[src/rtl/qar_dmem_arbiter.sv]
// qar_dmem_arbiter: round-robin two-master arbiter for the shared data-memory port.
// Request fields are latched at grant; a watchdog terminates stalled transfers with an error.
module qar_dmem_arbiter #(
    parameter int unsigned ADDR_WIDTH     = 32,
    parameter int unsigned DATA_WIDTH     = 32,
    parameter int unsigned TIMEOUT_CYCLES = 255
) (
    input  logic                  clk,
    input  logic                  rst,
    input  logic                  m0_valid,
    input  logic                  m0_we,
    input  logic [ADDR_WIDTH-1:0] m0_addr,
    input  logic [DATA_WIDTH-1:0] m0_wdata,
    output logic                  m0_ready,
    output logic [DATA_WIDTH-1:0] m0_rdata,
    output logic                  m0_err,
    input  logic                  m1_valid,
    input  logic                  m1_we,
    input  logic [ADDR_WIDTH-1:0] m1_addr,
    input  logic [DATA_WIDTH-1:0] m1_wdata,
    output logic                  m1_ready,
    output logic [DATA_WIDTH-1:0] m1_rdata,
    output logic                  m1_err,
    output logic                  mem_valid,
    output logic                  mem_we,
    output logic [ADDR_WIDTH-1:0] mem_addr,
    output logic [DATA_WIDTH-1:0] mem_wdata,
    input  logic                  mem_ready,
    input  logic [DATA_WIDTH-1:0] mem_rdata,
    output logic                  grant,
    output logic                  busy
);

    localparam int unsigned          CNT_WIDTH = 16;
    localparam logic [CNT_WIDTH-1:0] CNT_LAST  = CNT_WIDTH'(TIMEOUT_CYCLES - 32'd1);
    localparam logic                 WDOG_EN   = (TIMEOUT_CYCLES != 32'd0);

    typedef enum logic {
        IDLE = 1'b0,
        BUSY = 1'b1
    } state_t;

    state_t                state, state_nxt;
    logic                  last_grant, last_grant_nxt;
    logic                  grant_nxt;
    logic                  mem_we_nxt;
    logic [ADDR_WIDTH-1:0] mem_addr_nxt;
    logic [DATA_WIDTH-1:0] mem_wdata_nxt;
    logic [CNT_WIDTH-1:0]  wdog_cnt, wdog_cnt_nxt;

    logic sel_c;
    logic timeout_c;
    logic done_c;
    logic owner0_c;
    logic owner1_c;

    // Winner of an IDLE arbitration: the sole requester, or the one not served last on a tie
    assign sel_c = (m0_valid && m1_valid) ? ~last_grant : m1_valid;

    // Watchdog fires in the TIMEOUT_CYCLES-th stalled BUSY cycle; a real completion wins
    assign timeout_c = WDOG_EN && (state == BUSY) && !mem_ready && (wdog_cnt == CNT_LAST);
    assign done_c    = (state == BUSY) && (mem_ready || timeout_c);

    // Memory-side request and status come straight from the state register
    assign busy      = (state == BUSY);
    assign mem_valid = (state == BUSY);

    // Completion routing to the owning master; reset suppresses any completion
    assign owner0_c = !rst && (state == BUSY) && !grant;
    assign owner1_c = !rst && (state == BUSY) &&  grant;

    assign m0_ready = owner0_c && (mem_ready || timeout_c);
    assign m0_err   = owner0_c && timeout_c;
    assign m0_rdata = (owner0_c && !timeout_c) ? mem_rdata : '0;

    assign m1_ready = owner1_c && (mem_ready || timeout_c);
    assign m1_err   = owner1_c && timeout_c;
    assign m1_rdata = (owner1_c && !timeout_c) ? mem_rdata : '0;

    // Next-state logic: grant and latch in IDLE, wait for completion or timeout in BUSY
    always_comb begin
        state_nxt      = state;
        grant_nxt      = grant;
        last_grant_nxt = last_grant;
        mem_we_nxt     = mem_we;
        mem_addr_nxt   = mem_addr;
        mem_wdata_nxt  = mem_wdata;
        wdog_cnt_nxt   = wdog_cnt;
        case (state)
            IDLE: begin
                if (m0_valid || m1_valid) begin
                    grant_nxt      = sel_c;
                    last_grant_nxt = sel_c;
                    mem_we_nxt     = sel_c ? m1_we    : m0_we;
                    mem_addr_nxt   = sel_c ? m1_addr  : m0_addr;
                    mem_wdata_nxt  = sel_c ? m1_wdata : m0_wdata;
                    wdog_cnt_nxt   = '0;
                    state_nxt      = BUSY;
                end
            end
            BUSY: begin
                if (done_c) begin
                    state_nxt = IDLE;
                end else begin
                    wdog_cnt_nxt = wdog_cnt + CNT_WIDTH'(1);
                end
            end
            default: state_nxt = IDLE;
        endcase
    end

    // State and latched request registers with synchronous reset
    always_ff @(posedge clk) begin
        if (rst) begin
            state      <= IDLE;
            grant      <= 1'b0;
            last_grant <= 1'b1;
            mem_we     <= 1'b0;
            mem_addr   <= '0;
            mem_wdata  <= '0;
            wdog_cnt   <= '0;
        end else begin
            state      <= state_nxt;
            grant      <= grant_nxt;
            last_grant <= last_grant_nxt;
            mem_we     <= mem_we_nxt;
            mem_addr   <= mem_addr_nxt;
            mem_wdata  <= mem_wdata_nxt;
            wdog_cnt   <= wdog_cnt_nxt;
        end
    end

endmodule

[config.mk]
export PLATFORM = ihp-sg13g2
export DESIGN_NAME = qar_dmem_arbiter
export DESIGN_NICKNAME = d
export VERILOG_FILES = /design/src/rtl/qar_dmem_arbiter.sv
export SDC_FILE = /design/constraint.sdc
export NUM_CORES = 1
export LEC_CHECK = 0
export BUFFER_PORTS_ARGS = -buffer_cell sg13g2_buf_4
export CAP_MARGIN = 20
export CELL_PAD_IN_SITES_DETAIL_PLACEMENT = 0
export CELL_PAD_IN_SITES_GLOBAL_PLACEMENT = 1
export CORE_MARGIN = 24
export CORE_UTILIZATION = 35
export CTS_CLUSTER_DIAMETER = 30
export DETAILED_ROUTE_END_ITERATION = 6
export PLACE_DENSITY_LB_ADDON = 0.1
export SYNTH_ARGS = -nofsm -noshare
export SYNTH_HDL_FRONTEND = slang
export SYNTH_SLANG_ARGS = --single-unit
export TNS_END_PERCENT = 10
[constraint.sdc]
create_clock -name clk -period 1.7 [get_ports clk]
set_input_delay 0.085 -clock clk [delete_from_list [all_inputs] [get_ports clk]]
set_output_delay 0.085 -clock clk [all_outputs]
set_load 0.05 [all_outputs]
==> results of run 1 <==
[area by class of cell]
class,count,area share
multi-input cells,416,0.2851
repair buffers,370,0.3366
clock inverters,12,0.004419
tie cells,84,0.04124
flip-flops and latches,84,0.2786
inverters,9,0.003314
clock buffers,17,0.05069
[through the flow]
step | power [W] | hold slack, ps | worst slack [ps] | cells | utilization
after detailed placement | 0.004226 | 290.0 | 204.8 | 957 | 0.5646
after floorplan | 0.003631 | 213.3 | 407.9 | 634 | -
after global routing | 0.006502 | 36.31 | 5.231 | 992 | 0.6021
final | 0.006278 | 36.86 | 126.8 | 992 | 0.6021
after global placement | 0.004211 | 277.1 | 290.6 | 957 | 0.5646
after CTS | 0.006334 | 16.73 | 1.702 | 988 | 0.5988
[sequential cells by signal, indices dropped and copies added (netlist names)]
register    count
mem_we          1
busy            1
last_grant      1
grant           1
mem_addr       32
mem_wdata      32
wdog_cnt       16
[path summary, 6_finish.rpt]
| kind | to | slack, ps | depth (start not counted) |
|---|---|---|---|
| max | m1_rdata[5] | 130 | 8 |
| min | last_grant | 40 | 3 |
| max reg2reg | wdog_cnt[14] | 300 | 6 |
| min reg2reg | wdog_cnt[7] | 290 | 2 |
[cells by family after synthesis]
logic type / synth area share
compound gates: 0.01786
xor+xnor: 0.01314
buf+inv: 0.05669
flops: 0.4658
mux: 0.1335
other cells: 0.0008215
simple gates: 0.3122
[layout by cell type, fill, tap and decap left out, types with 9 or more instances in the layout]
cell / Yosys / routed
tiehi: 1 / 84
buf_2: 6 / 11
and2_1: 64 / 64
inv_1: 9 / 21
a21oi_1: 9 / 9
nor2_1: 148 / 148
nor3_1: 69 / 69
buf_16: 1 / 16
mux2_1: 65 / 65
nand2_1: 10 / 9
buf_1: 27 / 49
buf_4: 1 / 307
dfrbpq_1: 84 / 82
[power groups by stage]
stage / registers [W] / logic (W) / clock network [W]
after floorplan: 0.00318 / 0.000448 / 0
after global placement: 0.00294 / 0.00127 / 0
final: 0.00293 / 0.00127 / 0.00208
after global routing: 0.00294 / 0.00137 / 0.00220
after detailed placement: 0.00295 / 0.00128 / 0
after CTS: 0.00293 / 0.00128 / 0.00213
[worst register-to-register path: cells and delay by family, from the launching register on]
family / cells / stage delay (ps)
compound gates: 1 / 260
buf+inv: 1 / 210
flops: 1 / 230
simple gates: 4 / 570
[timing repair]
| action | in CTS | in global routing |
|---|---|---|
| setup buffers | 1 | 4 |
| hold buffers | 1 | 0 |
| resized for setup | 1 | 13 |
| pin swaps | 1 | 5 |
| endpoints found under the hold margin | 1 | 0 |
| endpoints found under the setup margin | 55 | 63 |
[layer usage]
metal   vias to the layer above  share of wire  routed length (um)  GRT usage
Metal1                     2694              -                   -          -
Metal2                     2226           0.53               15510     0.2228
Metal3                       55           0.45               13260     0.1419
Metal4                        0          0.013                 376  0.0005203
Metal5                        -              0                   0          0
==> run_results.csv, run 1 <==
group,metric,value,unit
run_status,status,"finished, violations left",
run_status,violations,"fanout limit",
power_and_ir_drop,p_comb_frac,0.203,
setup_path,cp-start-kind,"flip-flop",
placement,post-dp-hpwl,25850,um
timing,hold_viol,0,
die,start_util,0.3599,
timing,slew_headroom,0.8483,
placement,port_buffers,302,
power_and_ir_drop,p_int,0.004874,W
clock_tree,cts_tree,"done",
synthesis,synth_top_cells_by_area,"dfrbpq_1 (47%), mux2_1 (13%), nor2_1 (12%)",
setup_path,critPathKind,"flip-flop to primary output",
timing,final.min_clock_period,1573,ps
clock_tree,insertion_delay,300,ps
finish,drive_above_1_share,0.3468,
finish,final_area,0.01478,sq mm
synthesis,synth.most_common_cell,"nor2_1",
synthesis,synth_commonest_cells,"nor2_1 (148), dfrbpq_1 (84), nor3_1 (69)",
synthesis,synth_top_area_share,0.4658,
clock_tree,clock_sinks,84,
setup_path,slowest_stage,"or4_1",
synthesis,yosysUniqueCellTypes,30,
timing,rsz0062_at_grt,"no",
grt,overflow,0,
finish,multiInputGateArea,0.004215,sq mm
grt,grt_max_degree,17,
setup_path,critPathBufInv,3,
timing,setup_tns,0,ps
route,drtPass1Iterations,4,
setup_path,critPathTopFamily,"simple AND/OR/NAND/NOR gates",
die,dieWidth,206.9,um
setup_path,required,1620,ps
die,ios,303,
synthesis,yosys.area.top_type,"dfrbpq_1",
placement,placed_area,0.01386,sq mm
setup_path,end_kind,"primary output",
setup_path,worstSetupStartpoint,"wdog_cnt[6]",
synthesis,yosysWarnings,1,
timing,finClkSkew,3.301,ps
die,nWellTaps,0,
power_and_ir_drop,p_seq_frac,0.466,
route,drc_errors,0,
synthesis,syn_inst,551,
route,drt_iter0_markers,208,
grt,grt_use_total,0.08919,
synthesis,netlist_area,0.008834,sq mm
timing,finalSetupViolations,0,
finish,area_delta_synth_final,67.32,%
finish,regArea,0.004119,sq mm
power_and_ir_drop,p_per_area,424.7,mW/mm^2
synthesis,ys.flop_type,"dfrbpq_1",
route,detailroute.via_count,4975,
timing,fanout_violations,1,
finish,fin_nets,1149,
timing,worst_pin_slew,380.4,ps
synthesis,synth.avg_cell_area,16.03,sq um
die,dieArea,0.04280,sq mm
power_and_ir_drop,sw_frac_of_total,0.2236,
clock_tree,clk_path_buf_depth,2,
die,core,0.02455,sq mm
hold_path,min_from,"rst",
setup_path,cp_slowest_stage_delay,240,ps
die,die_h,206.9,um
synthesis,synth_seq_area_share,0.4658,
synthesis,ys_ff_latch,84,
job,cap_violations,0,
setup_path,crit_chain,"nand2_2, or4_1, nor3_2, nor2_2, buf_8, buf_2, and2_1, buf_4",
clock_tree,cts-root-buf,"buf_8",
grt,grt_pass1_wl,41460,um
setup_path,path_max_fanout,6,
route,via_per_inst,5.015,
setup_path,crit_arrival,1490,ps
power_and_ir_drop,leakage,739.9,nW
hold_path,worst_hold_path_type,"primary input to flip-flop",
finish,antenna_cells,0,
timing,fin_crit_sh,0.9254,
route,routedWlPerCell,29.38,um
clock_tree,cts_max_level,4,
finish,n_fill_cell,1298,
timing,fmax,635.6,MHz
grt,antenna_found_initial,0,
route,ant_nets,0,
setup_path,r2r_start,"wdog_cnt[6]",
grt,grt_pass1_vias,5317,
power_and_ir_drop,switchingPower,0.001404,W
clock_tree,cts_buffers,17,
placement,globalplace.congestion,0.6835,
power_and_ir_drop,pwr-share-clk,0.331,
die,row_count,41,
route,drt-total-wl,29150,um
power_and_ir_drop,peakVddDrop,0.006242,V
timing,final_max_slew_viol_count,0,
clock_tree,clk_pin_slew,30,ps
No activity file was read; power rests on OpenSTA's default activity.
==> inputs of run 2 (changes only) <==
- BUFFER_PORTS_ARGS: -buffer_cell sg13g2_buf_4 -> not set
- CORE_UTILIZATION: 35 -> 47
- CTS_CLUSTER_SIZE: not set -> 4
- DONT_BUFFER_PORTS: not set -> 1
- HOLD_SLACK_MARGIN: not set -> 0.03
==> run_results.csv, run 2 (same netlist as run 1, synthesis figures left out) <==
group,metric,value,unit
power_and_ir_drop,p_per_area,400.1,mW/mm^2
clock_tree,clk_pin_slew,40,ps
finish,fin_nets,1017,
power_and_ir_drop,p_comb_frac,0.164,
die,row_count,35,
clock_tree,cts_tree,"done",
finish,reg.largest.list,"mem_addr x32, mem_wdata x32, wdog_cnt x16",
route,drtPass1Iterations,4,
power_and_ir_drop,sw_frac_of_total,0.2382,
clock_tree,clk_path_buf_depth,2,
setup_path,end_kind,"primary output",
clock_tree,cts-root-buf,"buf_4",
timing,final.min_clock_period,1616,ps
clock_tree,cts_max_level,4,
clock_tree,cts_buffers,17,
placement,post-dp-hpwl,21170,um
clock_tree,insertion_delay,330,ps
grt,antenna_found_initial,0,
power_and_ir_drop,total_power,0.005362,W
timing,worst_pin_slew,444.1,ps
grt,grt_max_degree,52,
route,drc_errors,0,
setup_path,r2r_start,"last_grant",
power_and_ir_drop,p_int,0.004085,W
clock_tree,clock_sinks,84,
finish,final_common_cell,"nor2_1",
die,core,0.01810,sq mm
setup_path,path_max_fanout,8,
timing,finClkSkew,4.394,ps
finish,area_delta_synth_final,51.72,%
setup_path,required,1620,ps
finish,final_cell_mix,"nor2_1 (148), dlygate4sd3_1 (122), tiehi (84), dfrbpq_1 (79), buf_8 (72)",
timing,hold_viol,0,
power_and_ir_drop,switchingPower,0.001277,W
route,ant_nets,0,
hold_path,worst_hold_path_type,"primary input to flip-flop",
placement,dp_cells,695,
setup_path,critPathKind,"flip-flop to primary output",
power_and_ir_drop,pwr-share-clk,0.238,
run_status,status,"finished, violations left",
die,dieArea,0.03426,sq mm
timing,slew_headroom,0.8229,
power_and_ir_drop,p_seq_frac,0.598,
route,via_per_inst,5.638,
timing,final_max_slew_viol_count,0,
timing,fin_crit_sh,0.9508,
job,cap_violations,0,
setup_path,crit_arrival,1530,ps
timing,finalSetupViolations,0,
finish,antenna_cells,0,
die,ios,303,
grt,grt_use_total,0.1100,
power_and_ir_drop,peakVddDrop,0.005991,V
finish,layout.cells.non_filler,860,
hold_path,worst_hold_path.num_cells,5,
setup_path,worstRegToRegCells,7,
route,drt_iter0_markers,411,
grt,overflow,0,
power_and_ir_drop,leakage,433.5,nW
timing,fanout_violations,1,
route,drt-total-wl,29020,um
die,die_h,185.1,um
timing,rsz0062_at_grt,"yes",
hold_path,min_from,"m0_valid",
timing,fmax,618.7,MHz
timing,holdWs,84.56,ps
route,detailroute.via_count,4849,
route,routedWlPerCell,33.75,um
die,nWellTaps,0,
die,start_util,0.4881,
placement,port_buffers,0,
grt,grt_pass1_wl,40350,um
run_status,violations,"fanout limit",
grt,grt_pass1_vias,4868,
finish,drive_above_1_share,0.1349,
die,dieWidth,185.1,um
setup_path,cp-start-kind,"flip-flop",
setup_path,worstSetupStartpoint,"wdog_cnt[15]",
placement,globalplace.congestion,0.6517,
## run 2: changes by cell type in the layout (fill, tap and decap cells not counted), sizes merged
| cell | delta |
|---|---|
| buf | -253 |
| dlygate4sd3 | +121 |
## run 2: repair_timing
action	4_1_cts	5_1_grt
pin swaps	2	6
hold endpoints to repair	73	0
setup buffers	2	4
gates resized for setup	7	26
hold buffers	122	0
setup endpoints to repair	55	73
## run 2: final timing paths
| kind | end | slack, ps |
|---|---|---|
| worst max register to register | mem_we | 110 |
| worst min register to register | wdog_cnt[7] | 290 |
| worst max-delay path | m1_rdata[15] | 80 |
| worst min-delay path | mem_addr[15] | 80 |
## run 2: layer usage
layer	wire length [um]	vias up	GRT usage
Metal5	7	-	0
Metal4	950	2	0.005283
Metal3	13260	143	0.1742
Metal2	14810	2285	0.2714
Metal1	-	2419	-
## run 2: cell type report
class,instances,area [sq um]
Inverter,9,48.99
Clock inverter,12,65.32
Clock buffer,17,391.9
Sequential cell,84,4124
Fill cell,738,4696
Multi-Input combinational cell,416,4251
Tie cell,84,609.6
Timing Repair Buffer,238,3912
## run 2: worst max-delay path, stage by stage (launching register included)
cell and delay [ps]:
dfrbpq_1 200, or2_1 120, or4_1 220, nor3_2 140, nor2_2 90, buf_4 100, buf_1 110, and2_1 120
buf_8 100
## run 2: power by group through the flow
stage	clock network, W	registers, W	logic, W
4_1_cts	0.00131	0.00321	0.000846
2_1_floorplan	0	0.00318	0.000448
6_report	0.00127	0.00321	0.000881
3_3_place_gp	0	0.00324	0.000610
3_5_place_dp	0	0.00324	0.000621
5_1_grt	0.00139	0.00322	0.000947
## run 2: through the flow
step | utilization | TNS [ps] | setup WS, ps | cell area [sq um]
final | 0.7406 | 0 | 83.62 | 13400
after floorplan | - | 0 | 407.9 | 9437
after detailed placement | 0.5941 | 0 | 158.1 | 10750
after global routing | 0.7406 | -407.8 | -39.08 | 13400
after CTS | 0.7314 | 0 | 1.088 | 13240
after global placement | 0.5941 | 0 | 218.7 | 10750
